This design was run with modified .lib files in place of the original ASAP7 PDK's. Gate delays, capacitances and power were changed (see the excerpt below), so these are not the results of the original ASAP7. The PDK's .lef, .gds and wire RC files are unchanged.

$ cat src/rtl/multiply_controller_if.sv
// -----------------------------------------------------------------------------
// multiply_controller_if
//
// Groups every non-clock, non-reset signal of the multiply controller.
//
// Signals:
//   Start        request to begin a multiplication (sampled only in IDLE)
//   Abort        cancel an in-flight multiplication (build-option dependent)
//   OperandA     4-bit multiplicand, captured at the accept edge
//   OperandB     4-bit multiplier, captured at the accept edge
//   Product      8-bit product returned by the DataUnit
//   Multiplicant latched OperandA, drives the DataUnit
//   Multiplier   latched OperandB, drives the DataUnit
//   Shift1       DataUnit control word, upper half
//   Shift0       DataUnit control word, lower half
//   Busy         controller is not idle
//   Done         one-cycle completion strobe (Product is valid then)
//   Result       last captured product, held
//   ResultValid  Result holds a completed product
//   Iteration    current add/shift iteration index, 0..3
//
// Modports:
//   master  user/DataUnit side: drives requests, operands and Product
//   slave   controller side: drives the DataUnit controls and status
// -----------------------------------------------------------------------------
interface multiply_controller_if;
    logic       Start;
    logic       Abort;
    logic [3:0] OperandA;
    logic [3:0] OperandB;
    logic [7:0] Product;
    logic [3:0] Multiplicant;
    logic [3:0] Multiplier;
    logic [2:0] Shift1;
    logic [2:0] Shift0;
    logic       Busy;
    logic       Done;
    logic [7:0] Result;
    logic       ResultValid;
    logic [1:0] Iteration;

    modport master (
        output Start, Abort, OperandA, OperandB, Product,
        input  Multiplicant, Multiplier, Shift1, Shift0,
               Busy, Done, Result, ResultValid, Iteration
    );

    modport slave (
        input  Start, Abort, OperandA, OperandB, Product,
        output Multiplicant, Multiplier, Shift1, Shift0,
               Busy, Done, Result, ResultValid, Iteration
    );
endinterface

$ cat src/rtl/multiply_controller.sv
// -----------------------------------------------------------------------------
// multiply_controller
//
// Sequencer for the 4x4 shift-add multiplier DataUnit. On an accepted Start it
// latches both operands, walks the DataUnit through LOAD, four TEST steps with
// three SHIFT steps between them, FINAL and DONE, then captures the 8-bit
// Product into a held Result register.
//
// Ports:
//   clock   system clock, rising-edge active
//   reset   asynchronous, active-high; forces IDLE and all output reset values
//   bus     multiply_controller_if.slave (operands, Start/Abort, Product in;
//           DataUnit operands/control words and status out)
//
// Build option:
//   MULT_CTRL_ABORT_EN  when defined, Abort in LOAD/TEST/SHIFT/FINAL returns
//                       the FSM to IDLE without completing. When undefined the
//                       Abort input is ignored and every operation completes.
//
// Every output is a flop: control words, Busy and Done are loaded from the
// next-state value so they line up with the state they describe, with no
// combinational path from any input to any output.
// -----------------------------------------------------------------------------
module multiply_controller (
    input  logic               clock,
    input  logic               reset,
    multiply_controller_if.slave bus
);

    typedef enum logic [2:0] {
        S_IDLE  = 3'd0,
        S_LOAD  = 3'd1,
        S_TEST  = 3'd2,
        S_SHIFT = 3'd3,
        S_FINAL = 3'd4,
        S_DONE  = 3'd5
    } state_t;

    state_t     state_q, state_d;
    logic [1:0] iter_q, iter_d;
    logic       accept;
    logic       abort_hit;

    logic [3:0] mcand_q;
    logic [3:0] mplier_q;
    logic [2:0] shift1_q;
    logic [2:0] shift0_q;
    logic       busy_q;
    logic       done_q;
    logic [7:0] result_q;
    logic       result_valid_q;

    // Control word for the DataUnit in each state.
    function automatic logic [2:0] shift1_of(input state_t s);
        case (s)
            S_LOAD:  shift1_of = 3'b101;
            S_TEST:  shift1_of = 3'b010;
            S_SHIFT: shift1_of = 3'b111;
            S_FINAL: shift1_of = 3'b011;
            default: shift1_of = 3'b000;
        endcase
    endfunction

    function automatic logic [2:0] shift0_of(input state_t s);
        case (s)
            S_LOAD:  shift0_of = 3'b101;
            S_TEST:  shift0_of = 3'b010;
            default: shift0_of = 3'b000;
        endcase
    endfunction

`ifdef MULT_CTRL_ABORT_EN
    // DONE is deliberately excluded: once the product is on the bus the
    // completion wins over a late cancel.
    assign abort_hit = bus.Abort &&
                       ((state_q == S_LOAD)  || (state_q == S_TEST) ||
                        (state_q == S_SHIFT) || (state_q == S_FINAL));
`else
    logic unused_abort;
    assign unused_abort = bus.Abort;
    assign abort_hit    = 1'b0;
`endif

    // Next-state and iteration counter.
    always_comb begin
        state_d = state_q;
        iter_d  = iter_q;
        accept  = 1'b0;
        case (state_q)
            S_IDLE: begin
                if (bus.Start) begin
                    accept  = 1'b1;
                    state_d = S_LOAD;
                    iter_d  = 2'd0;
                end
            end
            S_LOAD:  state_d = S_TEST;
            // Iteration saturates at 3 by construction: the last TEST exits to
            // FINAL instead of another SHIFT, so the counter never wraps.
            S_TEST:  state_d = (iter_q == 2'd3) ? S_FINAL : S_SHIFT;
            S_SHIFT: begin
                state_d = S_TEST;
                iter_d  = iter_q + 2'd1;
            end
            S_FINAL: state_d = S_DONE;
            S_DONE:  state_d = S_IDLE;
            default: state_d = S_IDLE;
        endcase
        if (abort_hit) begin
            state_d = S_IDLE;
            iter_d  = 2'd0;
        end
    end

    always_ff @(posedge clock or posedge reset) begin
        if (reset) begin
            state_q        <= S_IDLE;
            iter_q         <= 2'd0;
            mcand_q        <= 4'd0;
            mplier_q       <= 4'd0;
            shift1_q       <= 3'b000;
            shift0_q       <= 3'b000;
            busy_q         <= 1'b0;
            done_q         <= 1'b0;
            result_q       <= 8'h00;
            result_valid_q <= 1'b0;
        end else begin
            state_q  <= state_d;
            iter_q   <= iter_d;
            shift1_q <= shift1_of(state_d);
            shift0_q <= shift0_of(state_d);
            busy_q   <= (state_d != S_IDLE);
            done_q   <= (state_d == S_DONE);

            // Operands are only touched on accept, so they persist across IDLE
            // and are immune to Start pulses while busy.
            if (accept) begin
                mcand_q        <= bus.OperandA;
                mplier_q       <= bus.OperandB;
                result_valid_q <= 1'b0;
            end

            // The edge that ends DONE is the one at which Product is valid.
            if (state_q == S_DONE) begin
                result_q       <= bus.Product;
                result_valid_q <= 1'b1;
            end
        end
    end

    assign bus.Multiplicant = mcand_q;
    assign bus.Multiplier   = mplier_q;
    assign bus.Shift1       = shift1_q;
    assign bus.Shift0       = shift0_q;
    assign bus.Busy         = busy_q;
    assign bus.Done         = done_q;
    assign bus.Result       = result_q;
    assign bus.ResultValid  = result_valid_q;
    assign bus.Iteration    = iter_q;

endmodule
$ cat src/flat_wrapper.sv
// flat-port wrapper written by rule: the top's interface ports become plain ports
module multiply_controller_flat 
  (clock, reset, bus_Start, bus_Abort, bus_OperandA, bus_OperandB, bus_Product, bus_Multiplicant, bus_Multiplier, bus_Shift1, bus_Shift0, bus_Busy, bus_Done, bus_Result, bus_ResultValid, bus_Iteration);
  multiply_controller_if bus_i ();
  input  logic clock;
  input  logic reset;
  input wire logic [$bits(bus_i.Start)-1:0] bus_Start;
  input wire logic [$bits(bus_i.Abort)-1:0] bus_Abort;
  input wire logic [$bits(bus_i.OperandA)-1:0] bus_OperandA;
  input wire logic [$bits(bus_i.OperandB)-1:0] bus_OperandB;
  input wire logic [$bits(bus_i.Product)-1:0] bus_Product;
  output wire logic [$bits(bus_i.Multiplicant)-1:0] bus_Multiplicant;
  output wire logic [$bits(bus_i.Multiplier)-1:0] bus_Multiplier;
  output wire logic [$bits(bus_i.Shift1)-1:0] bus_Shift1;
  output wire logic [$bits(bus_i.Shift0)-1:0] bus_Shift0;
  output wire logic [$bits(bus_i.Busy)-1:0] bus_Busy;
  output wire logic [$bits(bus_i.Done)-1:0] bus_Done;
  output wire logic [$bits(bus_i.Result)-1:0] bus_Result;
  output wire logic [$bits(bus_i.ResultValid)-1:0] bus_ResultValid;
  output wire logic [$bits(bus_i.Iteration)-1:0] bus_Iteration;
  assign bus_i.Start = bus_Start;
  assign bus_i.Abort = bus_Abort;
  assign bus_i.OperandA = bus_OperandA;
  assign bus_i.OperandB = bus_OperandB;
  assign bus_i.Product = bus_Product;
  assign bus_Multiplicant = bus_i.Multiplicant;
  assign bus_Multiplier = bus_i.Multiplier;
  assign bus_Shift1 = bus_i.Shift1;
  assign bus_Shift0 = bus_i.Shift0;
  assign bus_Busy = bus_i.Busy;
  assign bus_Done = bus_i.Done;
  assign bus_Result = bus_i.Result;
  assign bus_ResultValid = bus_i.ResultValid;
  assign bus_Iteration = bus_i.Iteration;
  multiply_controller u_core (.clock(clock), .reset(reset), .bus(bus_i));
endmodule
$ cat config.mk
export PLATFORM = asap7
export DESIGN_NAME = multiply_controller_flat
export DESIGN_NICKNAME = d
export VERILOG_FILES = /design/src/rtl/multiply_controller_if.sv /design/src/rtl/multiply_controller.sv /design/src/flat_wrapper.sv
export SDC_FILE = /design/constraint.sdc
export NUM_CORES = 1
export LEC_CHECK = 0
export ABC_AREA = 1
export BC_NLDM_LIB_FILES = /design/modified/asap7sc7p5t_AO_RVT_FF_nldm_211120.lib /design/modified/asap7sc7p5t_INVBUF_RVT_FF_nldm_220122.lib /design/modified/asap7sc7p5t_OA_RVT_FF_nldm_211120.lib /design/modified/asap7sc7p5t_SIMPLE_RVT_FF_nldm_211120.lib /design/modified/asap7sc7p5t_SEQ_RVT_FF_nldm_220123.lib
export BUFFER_PORTS_ARGS = -buffer_cell BUFx2_ASAP7_75t_R
export CAP_MARGIN = 25
export CORE_MARGIN = 1
export CORE_UTILIZATION = 46
export CORNER = BC
export DETAILED_ROUTE_END_ITERATION = 8
export PLACE_DENSITY = 0.76
export SYNTH_ARGS = -nofsm -noshare
export SYNTH_HDL_FRONTEND = slang
export SYNTH_SLANG_ARGS = --single-unit
$ cat constraint.sdc
# times in ps, capacitances in fF
create_clock -name clock -period 175 [get_ports clock]
set_input_delay 43.75 -clock clock [delete_from_list [all_inputs] [get_ports clock]]
set_output_delay 43.75 -clock clock [all_outputs]
set_load 2 [all_outputs]
$ cat asap7_excerpts/config.mk
# Some lines of asap7/config.mk
# The design's config.mk overrides what is set with ?=.
export DONT_USE_CELLS          = *x1p*_ASAP7* *xp*_ASAP7*
export DONT_USE_CELLS          += SDF* ICG*
export IO_PLACER_H             ?= M4
export IO_PLACER_V             ?= M5
export MIN_ROUTING_LAYER       ?= M2
export MIN_CLK_ROUTING_LAYER   ?= M4
export MAX_ROUTING_LAYER       ?= M7
$ cat asap7_excerpts/tech.lef
# Some lines of asap7/lef/asap7_tech_1x_201209.lef
LAYER M2
  TYPE ROUTING ;
  DIRECTION HORIZONTAL ;
  WIDTH 0.018 ;
  PITCH 0.045 0.036 ;
END M2
LAYER M3
  TYPE ROUTING ;
  DIRECTION VERTICAL ;
  PITCH 0.036 ;
  WIDTH 0.018 ;
END M3
LAYER M4
  TYPE ROUTING ;
  DIRECTION HORIZONTAL ;
  PITCH 0.048 ;
  WIDTH 0.024 ;
END M4
LAYER M5
  TYPE ROUTING ;
  DIRECTION VERTICAL ;
  PITCH 0.048 ;
  WIDTH 0.024 ;
END M5
LAYER M6
  TYPE ROUTING ;
  DIRECTION HORIZONTAL ;
  PITCH 0.064 ;
  WIDTH 0.032 ;
END M6
LAYER M7
  TYPE ROUTING ;
  DIRECTION VERTICAL ;
  PITCH 0.064 ;
  WIDTH 0.032 ;
  TYPE ROUTING ;
  DIRECTION VERTICAL ;
END M7
# Some lines of asap7/lef/asap7sc7p5t_28_R_1x_220121a.lef
SITE asap7sc7p5t
  CLASS CORE ;
  SIZE 0.054 BY 0.270 ;
END asap7sc7p5t
$ cat asap7_excerpts/setRC.tcl
# Some lines of asap7/setRC.tcl
# kohm/um and fF/um, for estimates until the routed wires are extracted.
set_layer_rc -layer M2 -resistance 4.62311E-02 -capacitance 1.84542E-01
set_layer_rc -layer M3 -resistance 3.63251E-02 -capacitance 1.53955E-01
set_layer_rc -layer M4 -resistance 2.03083E-02 -capacitance 1.89434E-01
set_layer_rc -layer M5 -resistance 1.93005E-02 -capacitance 1.71593E-01
set_layer_rc -layer M6 -resistance 1.18619E-02 -capacitance 1.76146E-01
set_layer_rc -layer M7 -resistance 1.25311E-02 -capacitance 1.47030E-01
set_wire_rc -signal -resistance 3.23151E-02 -capacitance 1.73323E-01
set_wire_rc -clock -resistance 5.13971E-02 -capacitance 1.44549E-01
$ cat asap7_excerpts/modified/cells.lib
/* modified .lib: these are not the original PDK's values */
/* Excerpt of the modified library that the flow read. It holds, for a selection of cell families,
   the type with the most total area after synthesis of the first run. It also covers part of the
   worst setup path after layout of the first run. Some of that path's arcs have their delay table,
   with only the index points near the path's slews and loads. The other tables are samples, cut to
   their first index points. All files have the units and conditions of the first. Other cells,
   attributes and tables are omitted. */
/* /design/modified/asap7sc7p5t_AO_RVT_FF_nldm_211120.lib (modified) */
library (asap7sc7p5t_AO_RVT_FF_nldm_211120) {
  delay_model : table_lookup;
  capacitive_load_unit (1,ff);
  leakage_power_unit : "1pW";
  time_unit : "1ps";
  voltage_unit : "1V";
  nom_voltage : 0.77;
  lu_table_template (delay_template_7x7_x1) {
    variable_1 : input_net_transition;
    variable_2 : total_output_net_capacitance;
  }
  power_lut_template (power_template_7x7_x1) {
    variable_1 : input_transition_time;
    variable_2 : total_output_net_capacitance;
  }
  cell (AO21x2_ASAP7_75t_R) {
    area : 0.10206;
    leakage_power () {
      value : 189.858;
    }
    pin (Y) {
      direction : output;
      function : "(A1 * A2) + (B)";
      timing () {
        related_pin : "A1";
        timing_sense : positive_unate;
        timing_type : combinational;
        cell_rise (delay_template_7x7_x1) {
          index_1 ("5, 10, 20");
          index_2 ("1.44, 2.88, 5.76");
          values ( \
            "18.2766, 21.3645, 26.6847", \
            "19.4069, 22.4942, 27.8075", \
            "21.5348, 24.6162, 29.9312" \
          );
        }
      }
      internal_power () {
        related_pin : "B";
        when : "(!A1 * !A2)";
        rise_power (power_template_7x7_x1) {
          index_1 ("5, 10, 20");
          index_2 ("1.44, 2.88, 5.76");
          values ( \
            "0.21914, 0.230111, 0.241683", \
            "0.208038, 0.216471, 0.229632", \
            "0.20979, 0.212612, 0.226419" \
          );
        }
      }
    }
    pin (A1) {
      direction : input;
      capacitance : 0.786936;
    }
    pin (A2) {
      direction : input;
      capacitance : 0.807159;
    }
    pin (B) {
      direction : input;
      capacitance : 0.80748;
    }
  }
}
/* /design/modified/asap7sc7p5t_INVBUF_RVT_FF_nldm_220122.lib (modified) */
library (asap7sc7p5t_INVBUF_RVT_FF_nldm_211120) {
  lu_table_template (delay_template_7x7_x1) {
    variable_1 : input_net_transition;
    variable_2 : total_output_net_capacitance;
  }
  power_lut_template (power_template_7x7_x1) {
    variable_1 : input_transition_time;
    variable_2 : total_output_net_capacitance;
  }
  cell (BUFx3_ASAP7_75t_R) {
    area : 0.08748;
    pin (Y) {
      direction : output;
      function : "A";
      timing () {
        related_pin : "A";
        timing_sense : positive_unate;
        timing_type : combinational;
        cell_rise (delay_template_7x7_x1) {
          index_1 ("20, 40, 80");
          index_2 ("1.44, 2.88, 5.76");
          values ( \
            "20.5732, 22.7435, 26.5127", \
            "25.2161, 27.4671, 31.2787", \
            "31.213, 33.6153, 37.5296" \
          );
        }
      }
    }
    pin (A) {
      direction : input;
      capacitance : 0.651902;
    }
  }
  cell (BUFx6f_ASAP7_75t_R) {
    area : 0.1458;
    leakage_power () {
      value : 315.725;
    }
    pin (Y) {
      direction : output;
      function : "A";
    }
    pin (A) {
      direction : input;
      capacitance : 1.25317;
    }
  }
  cell (INVx1_ASAP7_75t_R) {
    area : 0.04374;
    leakage_power () {
      value : 52.1859;
    }
    pin (Y) {
      direction : output;
      function : "!A";
      internal_power () {
        related_pin : "A";
        rise_power (power_template_7x7_x1) {
          index_1 ("5, 10");
          index_2 ("0.72, 1.44, 2.88");
          values ( \
            "0.138941, 0.143097, 0.146506", \
            "0.133777, 0.136278, 0.138809" \
          );
        }
      }
    }
    pin (A) {
      direction : input;
      capacitance : 0.690553;
    }
  }
  cell (INVx2_ASAP7_75t_R) {
    area : 0.05832;
    pin (Y) {
      direction : output;
      function : "!A";
      timing () {
        related_pin : "A";
        timing_sense : negative_unate;
        timing_type : combinational;
        cell_rise (delay_template_7x7_x1) {
          index_1 ("10, 20, 40");
          index_2 ("2.88, 5.76, 11.52");
          values ( \
            "12.1116, 17.5092, 28.3487", \
            "15.9933, 22.4912, 33.3258", \
            "21.2306, 30.0473, 43.0876" \
          );
        }
      }
    }
    pin (A) {
      direction : input;
      capacitance : 1.33365;
    }
  }
}
/* /design/modified/asap7sc7p5t_OA_RVT_FF_nldm_211120.lib (modified) */
library (asap7sc7p5t_OA_RVT_FF_nldm_211120) {
  lu_table_template (delay_template_7x7_x1) {
    variable_1 : input_net_transition;
    variable_2 : total_output_net_capacitance;
  }
  cell (OAI21x1_ASAP7_75t_R) {
    area : 0.11664;
    leakage_power () {
      value : 239.01;
    }
    pin (Y) {
      direction : output;
      function : "(!A1 * !A2) + (!B)";
      timing () {
        related_pin : "A1";
        timing_sense : negative_unate;
        timing_type : combinational;
        cell_rise (delay_template_7x7_x1) {
          index_1 ("5, 10");
          index_2 ("0.72, 1.44");
          values ( \
            "10.2163, 12.7837", \
            "12.2336, 14.7606" \
          );
        }
      }
    }
    pin (A1) {
      direction : input;
      capacitance : 1.40031;
    }
    pin (A2) {
      direction : input;
      capacitance : 1.21918;
    }
    pin (B) {
      direction : input;
      capacitance : 1.55815;
    }
  }
}
/* /design/modified/asap7sc7p5t_SIMPLE_RVT_FF_nldm_211120.lib (modified) */
library (asap7sc7p5t_SIMPLE_RVT_FF_nldm_250407) {
  lu_table_template (delay_template_7x7) {
    variable_1 : input_net_transition;
    variable_2 : total_output_net_capacitance;
  }
  cell (AND3x1_ASAP7_75t_R) {
    area : 0.08748;
    cell_leakage_power : 94.1442;
    leakage_power () {
      value : 94.1442;
    }
    pin (Y) {
      direction : output;
      function : "(A * B * C)";
      timing () {
        related_pin : "A";
        timing_sense : positive_unate;
        timing_type : combinational;
        cell_rise (delay_template_7x7) {
          index_1 ("5, 10, 20");
          index_2 ("0.72, 1.44");
          values ( \
            "15.7137, 18.2676", \
            "16.9664, 19.5061", \
            "19.4497, 22.0027" \
          );
        }
      }
    }
    pin (A) {
      direction : input;
      capacitance : 0.607589;
    }
    pin (B) {
      direction : input;
      capacitance : 0.569576;
    }
    pin (C) {
      direction : input;
      capacitance : 0.600238;
    }
  }
  cell (NAND2x2_ASAP7_75t_R) {
    area : 0.1458;
    cell_leakage_power : 363.657;
    leakage_power () {
      value : 363.657;
    }
    pin (Y) {
      direction : output;
      function : "(!A) + (!B)";
      timing () {
        related_pin : "A";
        timing_sense : negative_unate;
        timing_type : combinational;
        cell_rise (delay_template_7x7) {
          index_1 ("5, 10, 20");
          index_2 ("1.44, 2.88, 5.76");
          values ( \
            "12.0155, 15.163, 21.2726", \
            "14.5838, 17.7505, 23.899", \
            "19.0713, 22.8616, 29.2764" \
          );
        }
      }
    }
    pin (A) {
      direction : input;
      capacitance : 2.14107;
    }
    pin (B) {
      direction : input;
      capacitance : 2.2662;
    }
  }
  cell (NOR2x1_ASAP7_75t_R) {
    area : 0.08748;
    cell_leakage_power : 107.343;
    leakage_power () {
      value : 107.343;
    }
    pin (Y) {
      direction : output;
      function : "(!A * !B)";
      timing () {
        related_pin : "A";
        timing_sense : negative_unate;
        timing_type : combinational;
        cell_rise (delay_template_7x7) {
          index_1 ("5, 10, 20");
          index_2 ("0.72, 1.44");
          values ( \
            "11.189, 14.3042", \
            "13.1988, 16.4134", \
            "15.7881, 19.6208" \
          );
        }
      }
    }
    pin (A) {
      direction : input;
      capacitance : 1.06765;
    }
    pin (B) {
      direction : input;
      capacitance : 1.08211;
    }
  }
  cell (TIEHIx1_ASAP7_75t_R) {
    area : 0.04374;
    cell_leakage_power : 1.3924;
    leakage_power () {
      value : 1.3924;
    }
    pin (H) {
      direction : output;
      function : "1";
    }
  }
  cell (XOR2x2_ASAP7_75t_R) {
    area : 0.16038;
    cell_leakage_power : 378.528;
    leakage_power () {
      value : 378.528;
    }
    pin (Y) {
      direction : output;
      function : "(A * !B) + (!A * B)";
      timing () {
        related_pin : "A";
        timing_sense : non_unate;
        timing_type : combinational;
        cell_rise (delay_template_7x7) {
          index_1 ("5, 10");
          index_2 ("1.44, 2.88, 5.76");
          values ( \
            "23.4709, 26.0977, 30.5693", \
            "24.9618, 27.5928, 32.0635" \
          );
        }
      }
    }
    pin (A) {
      direction : input;
      capacitance : 1.24478;
    }
    pin (B) {
      direction : input;
      capacitance : 1.35217;
    }
  }
}
/* /design/modified/asap7sc7p5t_SEQ_RVT_FF_nldm_220123.lib (modified) */
library (asap7sc7p5t_SEQ_RVT_FF_nldm_220123) {
  lu_table_template (delay_template_7x7) {
    variable_1 : input_net_transition;
    variable_2 : total_output_net_capacitance;
  }
  power_lut_template (passive_power_template_7x1) {
    variable_1 : input_transition_time;
  }
  cell (DFFASRHQNx1_ASAP7_75t_R) {
    area : 0.37908;
    leakage_power () {
      value : 423.29;
    }
    pin (QN) {
      direction : output;
      function : "IQN";
      timing () {
        related_pin : "CLK";
        timing_sense : non_unate;
        timing_type : rising_edge;
        cell_fall (delay_template_7x7) {
          index_1 ("20, 40");
          index_2 ("0.72, 1.44, 2.88");
          values ( \
            "58.0167, 63.5789, 72.5607", \
            "63.9098, 69.4674, 78.4361" \
          );
        }
      }
    }
    pin (CLK) {
      direction : input;
      capacitance : 0.503152;
      internal_power () {
        when : "(!D * !RESETN * !SETN * !QN)";
        rise_power (passive_power_template_7x1) {
          index_1 ("5, 10");
          values ( \
            "0.250875, 0.247245" \
          );
        }
      }
    }
    pin (D) {
      direction : input;
      capacitance : 0.623429;
    }
    pin (RESETN) {
      direction : input;
      capacitance : 0.802909;
    }
    pin (SETN) {
      direction : input;
      capacitance : 1.16446;
    }
    ff (IQN,IQNN) {
      clear : "!SETN";
      clocked_on : "CLK";
      next_state : "!D";
      preset : "!RESETN";
    }
  }
}
The following results are with the modified .lib, not the original.
Word level (Yosys, flattened, before mapping)
Cells that the tools add are included.
{ "op_classes": {"n_eq_ne": 12, "add_sub_neg": 1, "n_mux": 11, "n_reduce_logical": 6} }
{ "op_table": {"columns": ["operator", "n"], "rows": [
  ["$pmux 3 s4", 2],
  ["$eq 3x2->1 const B", 4],
  ["$eq 3x3->1 const B", 4],
  ["$eq 3x1->1 const B", 2],
  ["$mux 3", 2],
  ["$pmux 3 s2", 1],
  ["$mux 1", 4],
  ["$pmux 2 s2", 1],
  ["$reduce_bool 2->1", 2],
  ["$logic_not 3->1", 1],
  ["$reduce_bool 3->1", 1],
  ["$add 2x1->2 const B", 1],
  ["$eq 2x2->1 const B", 1],
  ["$mux 2", 1],
  ["$ne 2x2->1 const B", 1],
  ["$reduce_and 2->1", 1],
  ["$reduce_or 2->1", 1]
]} }
{ "word_totals": {"register_bits": 30, "in_bits": 20, "out_inout_bits": 27} }

Depth between registers and ports, before layout
Gate-level depths: netlist of the first run.
{ "depth": {"word_depth": 5, "depth_mapped": 5, "mapped_depth_nobuf": 5} }

Worst setup path after synthesis of the first run
Ideal clock, no wire load.
{ "synth_path": {"kind": "flip-flop to flip-flop", "start": "reg u_core.iter_q[1] (netlist: u_core.bus.Iteration[1])", "end": "reg u_core.busy_q (netlist: u_core.bus.Busy)", "stages_incl_launch_ff": 5, "path_buffers": 0, "arrival_time_ps": 168.5, "slack_ps": -15.5, "setup_time_ps": 22.0, "path_cell_list": "DFFASRHQNx1 -> NOR2x2 -> INVx1 -> AOI21x1 -> NAND2x2"} }
{ "synth_between": {"elab_chain_cells": 4} }
{ "synth_rtl": {"columns": ["item", "line_no", "source"], "rows": [
  ["from (decl)", "multiply_controller.sv:40", "logic [1:0] iter_q, iter_d;"],
  ["from (signal assigned)", "multiply_controller.sv:129", "iter_q <= iter_d;"],
  ["$eq 2x2->1", "multiply_controller.sv:100", "S_TEST: state_d = (iter_q == 2'd3) ? S_FINAL : S_SHIFT;"],
  ["$mux 3", "multiply_controller.sv:100", null],
  ["$pmux 3 s4", "multiply_controller.sv:89", "case (state_q)"],
  ["$reduce_bool 3->1", "multiply_controller.sv:132", "busy_q <= (state_d != S_IDLE);"],
  ["to (signal assigned)", "multiply_controller.sv:132", null],
  ["to (decl)", "multiply_controller.sv:48", "logic busy_q;"]
]} }
Every way passes these cells.
A chain may end at the register's enable or synchronous reset.

Final worst setup path of the first run
{ "layout_path": {"start": "reg u_core.iter_q[0] (netlist: u_core.bus.Iteration[0])", "end": "out bus_Iteration[0]"} }
{ "layout_rtl": {"columns": ["item", "line_no", "source"], "rows": [
  ["to (decl)", "flat_wrapper.sv:20", "output wire logic [$bits(bus_i.Iteration)-1:0] bus_Iteration;"]
]} }
No word-level cell between the ends.

The excerpt's cells in the synthesized netlist of the first run
{ "synth_cells_by_type": {"columns": ["cell_type", "n", "total_area_um2"], "rows": [
  ["DFFASRHQNx1", 29, 10.993],
  ["AO21x2", 16, 1.633],
  ["INVx1", 30, 1.312],
  ["AND3x1", 12, 1.050],
  ["BUFx6f", 3, 0.437],
  ["OAI21x1", 3, 0.350],
  ["NAND2x2", 2, 0.292],
  ["INVx2", 4, 0.233],
  ["NOR2x1", 2, 0.175],
  ["XOR2x2", 1, 0.160],
  ["TIEHIx1", 1, 0.044],
  ["types not in the excerpt (9)", 24, 2.274],
  ["total", 127, 18.954]
]} }

Cell delays on the worst setup path of the routed design of the first run
Extracted parasitics: loads include the wires, and delays are computed at the effective capacitance, not at the whole load.
{ "layout_path_start": {"kind": "flip-flop to output port", "launch_clk_at_ps": 46.7} }
{ "layout_path_arcs": {"columns": ["cell_type", "pins", "edges", "input_wire_delay_ps", "input_slew_ps", "load_fF", "arc_delay_ps", "t_out_ps"], "rows": [
  ["DFFASRHQNx1", "CLK to QN", "rise to fall", 0.0, 24.4, 2.24, 69.7, 116.4],
  ["INVx2", "A to Y", "fall to rise", 0.2, 33.9, 2.93, 19.7, 136.3],
  ["BUFx3", "A to Y", "rise to rise", 0.3, 24.1, 2.19, 22.6, 159.1]
]} }
{ "layout_path_end": {"arrival_time_ps": 159.4, "required_time_ps": 131.2, "slack_ps": -28.1} }

The following results are with the modified .lib, not the original.
==> impl_metrics.toml, run 1 <==
[floorplanning]
die_w_um = 8.419
row_count = 23
die_area_um2 = 70.88
ioPinCount = 47
die-height_um = 8.419
core_um2 = 39.57
start_util = 0.4790

[setup_path]
required_ps = 131
rr_worst_depth = 4
critical_path_class = "flip-flop to output pin"
worstPathMaxFanout = 3
r2r-start = "u_core.state_q[2]$_DFF_PP0_"
reg2reg_slack_ps = -21
end_kind = "output pin"
startpoint_type = "flip-flop"
critPathArrivalTime_ps = 159
timing.rr.end = "u_core.bus.Multiplicant[0]$_DFFE_PP0P_"

[logic_synthesis]
synth_seq_area_share = 0.5800
ys_types = 20
yosys.area_share.adder = 0
yosys.area_share.simple = 0.1600
syn_area_per_cell_um2 = 0.1492
ys_seq_elements = 29
synth_xor_area_frac = 0.008462
synth_comb_area_leader = "simple AND/OR/NAND/NOR gates"
syn_inst = 127
synthesis.area_um2 = 18.95
synth_compound_gate_area_share = 0.1308
yosys_warnings = 1

[clocking]
cts-htree-levels = 2
cts_buffer_depth = 2
clock-sinks = 29
clk_pin_slew_worst_paths_ps = 24
cts_root_buf = "BUFx2"
clock_latency_ps = 47
cts_tree = "done"
numCtsBuffers = 5

[detailed_routing]
finalWirelength_um = 427
routedWlPerCell_um = 1.428
m3_length_um = 222
vias = 1518
drt-m2-wl_um = 128
ant_nets = 0
drtPass1Iterations = 3
highest_layer = "M5"
route.detailed.drc = 0
viasPerCell = 5.077
wl_m4_um = 43
drt_iter0_drc = 35

[final_layout]
drive_gt1_frac = 0.5850
antenna_cells = 0
final_nets = 273
syn_to_final_growth_pct = 61.85
fin_util = 0.7752
multi_input_area_um2 = 6.488
register_area_um2 = 10.99
fillers = 193
final_cell_mix = "BUFx3, DFFASRHQNx1, TIEHIx1, INVx1, BUFx2"
fin_area_um2 = 30.68
layout_commonest_cell = "BUFx3"
final_cells = 299

[grt]
globalRouteOverflowTotal = 0
track_usage = 0.07869
grt_start_max_net_pins = 13
grt_pass1_wl_um = 673
grt_pass1_vias = 1521

[sta]
rsz0062_at_grt = "yes"
max_slew_margin = 0.6955
setup_tns_ps = -643.4
post-route-period-util = 1.161
finalHoldViolCount = 0
fin_ws_ps = -28.12
finalMaxSlewViolations = 0
worstMarginPinSlew_ps = 97.45
final.min_clock_period_ps = 203.1
final-setup-viol-count = 51
fin_skew_ps = 3.265
fmax_mhz = 4923

[placed_design]
place_hpwl_um = 282
io_buffer_count = 45
place_area_um2 = 25.62
gp_congestion = 0.5387
dp_cells = 255

[pwr]
total_power_mw = 1.374
vdd_ir_drop_max_mv = 13.19
leakage_nw = 26.77
power_density_mw_per_mm2 = 44780

[worst_hold_path]
min_path_type = "input pin to asynchronous set/reset pin"

[status]
status = "finished, violations left"
violations = "setup timing"

[job]
maxCapViolCount = 0
## worst max-delay path, cell delays in order (launching register included)
cell and delay [ps]:
DFFASRHQNx1 70, INVx2 20, BUFx3 23
## state kept, by name, indices dropped and copies added, names as in the netlist
name and cells:
u_core.bus.Result 8, u_core.bus.Multiplicant 4, u_core.bus.Multiplier 4, u_core.bus.Shift1 3
u_core.state_q 3, u_core.bus.Iteration 2, u_core.bus.Shift0 2, u_core.bus.Busy 1
u_core.bus.Done 1, u_core.bus.ResultValid 1
## where the power goes
part	switching, mW	internal, mW	leakage, nW
sequential	0.0446	0.309	7.38
clock	0.0785	0.0425	0.421
combinational	0.434	0.466	19.0
## through the flow
stage	hold slack (ps)	worst slack, ps
2_1_floorplan	49.04	-11.87
3_3_place_gp	60.35	-15.06
3_5_place_dp	61.47	-18.19
4_1_cts	6.072	-31.48
5_1_grt	6.431	-35.42
6_report	6.533	-28.12
## cell usage after synthesis, drive strengths merged
cell type / n / area, um^2
AND2: 12 / 1.108
AND3: 12 / 1.050
AO21: 19 / 1.895
AOI21: 2 / 0.2333
BUF: 4 / 0.5103
DFFASRHQN: 29 / 10.99
INV: 36 / 1.735
NAND2: 5 / 0.5540
NOR2: 3 / 0.3208
OAI21: 3 / 0.3499
TIEHI: 1 / 0.04374
XOR2: 1 / 0.1604
## metal layers
| layer | vias to the layer above | GRT usage |
|---|---|---|
| M1 | 599 | - |
| M2 | 787 | 0.1395 |
| M3 | 98 | 0.1709 |
| M4 | 34 | 0.03782 |
| M5 | 0 | 0.03844 |
| M6 | 0 | 0 |
| M7 | - | 0 |
## kinds of logic (layout without fill, tap and decap cells)
| family | Yosys count | count (layout) |
|---|---|---|
| compound gates | 24 | 24 |
| simple gates | 32 | 33 |
| xor+xnor | 1 | 1 |
| flops | 29 | 29 |
| buf+inv | 40 | 137 |
| other cells | 1 | 29 |
## repair_timing
item,CTS,global route
pin swaps,14,5
gates resized for setup,39,8
setup buffers,23,13
cloned,1,0
endpoints found under the setup margin,51,54
hold buffers,0,0
## how the worst max path moves through the flow
stage                     depth (start not counted)  slack [ps]                                   to                           startpoint
final                                             2         -28                     bus_Iteration[0]  u_core.bus.Iteration[0]$_DFFE_PP0P_
after global routing                              2         -35                     bus_Iteration[0]  u_core.bus.Iteration[0]$_DFFE_PP0P_
after CTS                                         2         -31                     bus_Iteration[0]  u_core.bus.Iteration[0]$_DFFE_PP0P_
after detailed placement                          4         -18     u_core.bus.Result[0]$_DFFE_PP0P_          u_core.state_q[0]$_DFF_PP0_
after global placement                            5         -15  u_core.bus.Iteration[1]$_DFFE_PP0P_          u_core.state_q[2]$_DFF_PP0_
after floorplan                                   5         -12     u_core.bus.Result[0]$_DFFE_PP0P_          u_core.state_q[2]$_DFF_PP0_
## cell type report
| class | count | share of cell area |
|---|---|---|
| Multi-Input combinational cell | 58 | 0.2115 |
| Inverter | 36 | 0.05894 |
| Tap cell | 46 | 0.04373 |
| Sequential cell | 29 | 0.3584 |
| Timing Repair Buffer | 94 | 0.2681 |
| Clock buffer | 7 | 0.01806 |
| Tie cell | 29 | 0.04135 |
Note: power is estimated with default switching activity, not from simulation.
==> inputs of run 2 (changes only) <==
CORE_MARGIN = 2   (was 1)
The following results are with the modified .lib, not the original.
==> impl_metrics.toml, run 2 (synthesis results as in run 1) <==
[status]
status = "finished, violations left"
violations = "setup timing"

[final_layout]
syn_to_final_growth_pct = 63.46
register_area_um2 = 10.99
final_nets = 272
fin_area_um2 = 30.98
drive_gt1_frac = 0.5929
final_cell_mix = "BUFx3, DFFASRHQNx1, TIEHIx1, INVx1, BUFx2"
largest_reg_flops = 8
final_cells = 299
multi_input_area_um2 = 6.751
fillers = 177
antenna_cells = 0
layout_commonest_cell = "BUFx3"

[floorplanning]
row_count = 23
core_um2 = 39.23
die-height_um = 10.42
ioPinCount = 47
die_area_um2 = 108.6
start_util = 0.4831
die_w_um = 10.42

[detailed_routing]
route.detailed.drc = 0
viasPerCell = 5.164
vias = 1544
routedWlPerCell_um = 1.605
wl_m4_um = 41
drtPass1Iterations = 4
drt_iter0_drc = 44
ant_nets = 0
drt-m2-wl_um = 162
m3_length_um = 245
finalWirelength_um = 480

[clocking]
cts_tree = "done"
clock-sinks = 29
cts_buffer_depth = 2
clk_pin_slew_worst_paths_ps = 27
clock_latency_ps = 48
holdBufCountCts = 0
cts-htree-levels = 2
numCtsBuffers = 5
cts_root_buf = "BUFx2"

[sta]
fin_skew_ps = 4.315
worstMarginPinSlew_ps = 82.54
post-route-period-util = 1.142
rsz0062_at_grt = "yes"
fmax_mhz = 5003
setup_tns_ps = -759.3
fin_ws_ps = -24.88
finalMaxSlewViolations = 0
final-setup-viol-count = 51
max_slew_margin = 0.7421
finalHoldViolCount = 0
final.min_clock_period_ps = 199.9

[placed_design]
place_area_um2 = 25.47
place_ws_ps = -21.59
io_buffer_count = 45
place_hpwl_um = 328.7
gp_congestion = 0.5302
dp_cells = 254

[pwr]
power_density_mw_per_mm2 = 45880
vdd_ir_drop_max_mv = 13.77
total_power_mw = 1.422
leakage_nw = 27.30

[setup_path]
worstPathMaxFanout = 2
crit_slowest_cell = "DFFASRHQNx1"
critPathArrivalTime_ps = 156
required_ps = 131
critical_path_class = "flip-flop to output pin"
r2r-start = "u_core.state_q[0]$_DFF_PP0_"
crit_start = "u_core.bus.Iteration[0]$_DFFE_PP0P_"
startpoint_type = "flip-flop"
end_kind = "output pin"
rr_worst_depth = 4
path_cells = "INVx2 > BUFx3"
crit_path_max_incr_delay_ps = 71

[grt]
globalRouteOverflowTotal = 0
grt.m4_usage = 0.02348
grt.m3_usage = 0.1051
grt_pass1_vias = 1439
track_usage = 0.05039
use_m2 = 0.09270
grt_start_max_net_pins = 30
grt.busiest_layer = "M3"
grt_pass1_wl_um = 696

[worst_hold_path]
min_path_type = "input pin to asynchronous set/reset pin"

[job]
maxCapViolCount = 0
-- run 2: power by group --
part | internal (mW) | switching, mW
Clock | 0.0488 | 0.0852
Sequential | 0.309 | 0.0508
Combinational | 0.480 | 0.448
-- run 2: final timing paths --
check                                                            end  slack (ps)
worst max register to register  u_core.bus.Multiplier[0]$_DFFE_PP0P_         -19
worst min register to register             u_core.bus.Done$_DFF_PP0_          72
worst min-delay path                  u_core.bus.Shift1[2]$_DFF_PP0_          16
min in group clock              u_core.bus.Multiplier[3]$_DFFE_PP0P_          17
worst max-delay path                                bus_Iteration[0]         -25
max in group asynchronous       u_core.bus.Multiplier[0]$_DFFE_PP0P_         132
-- run 2: metal layers --
metal	vias to the layer above	part of all wire
M1	598	-
M2	818	0.34
M3	93	0.51
M4	35	0.085
M5	0	0.065
M6	0	0
M7	-	0
-- run 2: layout make-up --
| cell class | count | area share |
|---|---|---|
| Clock buffer | 7 | 0.01929 |
| Clock inverter | 1 | 0.001882 |
| Inverter | 36 | 0.06024 |
| Multi-Input combinational cell | 58 | 0.2179 |
| Sequential cell | 29 | 0.3548 |
| Tap cell | 46 | 0.04329 |
| Tie cell | 29 | 0.04094 |
| Timing Repair Buffer | 93 | 0.2616 |
-- run 2: worst max-delay path: cells and delay by family, from the launching register on --
kind / cells / cell delay [ps]
flops: 1 / 71
buf+inv: 2 / 36
-- run 2: stage by stage --
stage,util,hold slack [ps]
detailed placement,0.6492,68.20
global route,0.7897,13.11
finish,0.7897,16.10
global placement,0.6492,64.30
CTS,0.7451,15.35
floorplan,-,49.04
-- run 2: timing repair --
action / 4_1_cts / 5_1_grt
gates cloned: 0 / 1
hold endpoints to repair: 0 / 0
setup endpoints to repair: 52 / 55
resized for setup: 40 / 14
pin swaps: 6 / 12
setup buffers: 24 / 12
==> inputs of run 3 (changes only) <==
PLACE_DENSITY = not set   (was 0.76)
PLACE_DENSITY_LB_ADDON = 0.05   (was not set)
The following results are with the modified .lib, not the original.
==> impl_metrics.toml, run 3 (synthesis results as in run 1) <==
[grt]
globalRouteOverflowTotal = 0
grt_pass1_vias = 1482
grt_pass1_wl_um = 681
track_usage = 0.04860
grt_start_max_net_pins = 30

[sta]
max_slew_margin = 0.7164
post-route-period-util = 1.114
final-setup-viol-count = 50
setup_tns_ps = -543.5
fin_skew_ps = 3.285
worstMarginPinSlew_ps = 90.75
fin_ws_ps = -19.98
timing.hold.ws_ps = 16.44
finalHoldViolCount = 0
fmax_mhz = 5129
final.min_clock_period_ps = 195.0
finalMaxSlewViolations = 0
rsz0062_at_grt = "yes"

[final_layout]
final_nets = 269
syn_to_final_growth_pct = 60.77
drive_gt1_frac = 0.5783
final_cell_mix = "BUFx3, DFFASRHQNx1, TIEHIx1, INVx1, BUFx2"
final_cells = 295
antenna_cells = 0
largest_reg_flops = 8
layout_commonest_cell = "BUFx3"
fin_util = 0.7767

[pwr]
swShare = 0.4043
p_sw_mw = 0.5571
total_power_mw = 1.378
power_density_mw_per_mm2 = 45220
seq_power_share = 0.256
vdd_ir_drop_max_mv = 13.58
internal-power_mw = 0.8209
pwr-share-clk = 0.089
leakage_nw = 26.83
p_comb_frac = 0.656

[placed_design]
io_buffer_count = 45
dp_cells = 254
gp_congestion = 0.5322
place_hpwl_um = 306

[setup_path]
end_kind = "output pin"
startpoint_type = "flip-flop"
crit_slowest_cell = "DFFASRHQNx1"
crit_path_max_incr_delay_ps = 69
worstPathMaxFanout = 2
critical_path_class = "flip-flop to output pin"
required_ps = 131
r2r-start = "u_core.state_q[0]$_DFF_PP0_"
crit_start = "u_core.bus.Iteration[0]$_DFFE_PP0P_"
critPathArrivalTime_ps = 151
path_cells = "INVx2 > BUFx3"

[detailed_routing]
drt_iter0_drc = 16
ant_nets = 0
viasPerCell = 5.115
vias = 1509
drtPass1Iterations = 4
routedWlPerCell_um = 1.485
route.detailed.drc = 0
finalWirelength_um = 438

[floorplanning]
ioPinCount = 47
row_count = 23
die_area_um2 = 108.6
die_w_um = 10.42
core_um2 = 39.23
die-height_um = 10.42
start_util = 0.4831

[clocking]
cts_tree = "done"
holdBufCountCts = 0
cts-htree-levels = 2
numCtsBuffers = 5
clk_pin_slew_worst_paths_ps = 25
cts_buffer_depth = 2
clock-sinks = 29
clock_latency_ps = 47
cts_root_buf = "BUFx2"

[status]
status = "finished, violations left"
violations = "setup timing"

[worst_hold_path]
min_path_type = "input pin to asynchronous set/reset pin"

[job]
maxCapViolCount = 0
## run 3: cell types whose count changed in the layout (fill, tap and decap cells not counted), sizes merged
cell,previous run,this run
BUF,100,97
INV,37,36
## run 3: metrics by stage
stage / setup WS [ps] / instance area [um^2]
floorplan: -11.87 / 20.19
global placement: -17.75 / 25.41
detailed placement: -22.10 / 25.41
CTS: -20.62 / 28.96
global route: -27.50 / 30.47
finish: -19.98 / 30.47
## run 3: repair_timing
action | 4_1_cts | 5_1_grt
endpoints found under the setup margin | 52 | 52
gates cloned | 0 | 1
setup buffers | 24 | 9
pin swaps | 4 | 12
resized for setup | 39 | 14
## run 3: path summary, 6_finish.rpt
path,to,slack (ps),cells after the start
max,bus_Iteration[0],-20,2
min,u_core.bus.Multiplicant[3]$_DFFE_PP0P_,16,3
max reg2reg,u_core.bus.Multiplicant[1]$_DFFE_PP0P_,-17,4
min reg2reg,u_core.bus.Done$_DFF_PP0_,66,1
max in group asynchronous,u_core.bus.Multiplier[2]$_DFFE_PP0P_,129,3
min in group clock,u_core.bus.Result[1]$_DFFE_PP0P_,18,3
## run 3: power groups by stage
stage,clock [mW],sequential [mW],combinational (mW)
after floorplan,0,0.368,0.467
after global placement,0,0.371,0.627
after detailed placement,0,0.373,0.632
after CTS,0.124,0.354,0.826
after global routing,0.132,0.360,0.945
final,0.122,0.352,0.904
## run 3: routing by layer
metal  up-vias  routed length (um)  track usage
M1         591                   -            -
M2         796                 159      0.09823
M3          84                 212      0.09305
M4          38                  35      0.02091
M5           0                  30      0.02679
M6           0                   0            0
M7           -                   0            0
## run 3: area by class of cell
class | count | area (um^2)
Clock buffer | 7 | 0.5540
Fill cell | 189 | 8.763
Inverter | 36 | 1.852
Multi-Input combinational cell | 58 | 6.532
Sequential cell | 29 | 10.99
Tap cell | 46 | 1.341
Tie cell | 29 | 1.268
Timing Repair Buffer | 90 | 7.932
## run 3: worst max-delay path: cells and delay by family (launching register included)
family,cells,cell delay [ps]
buffers and inverters,2,35
DFF,1,69
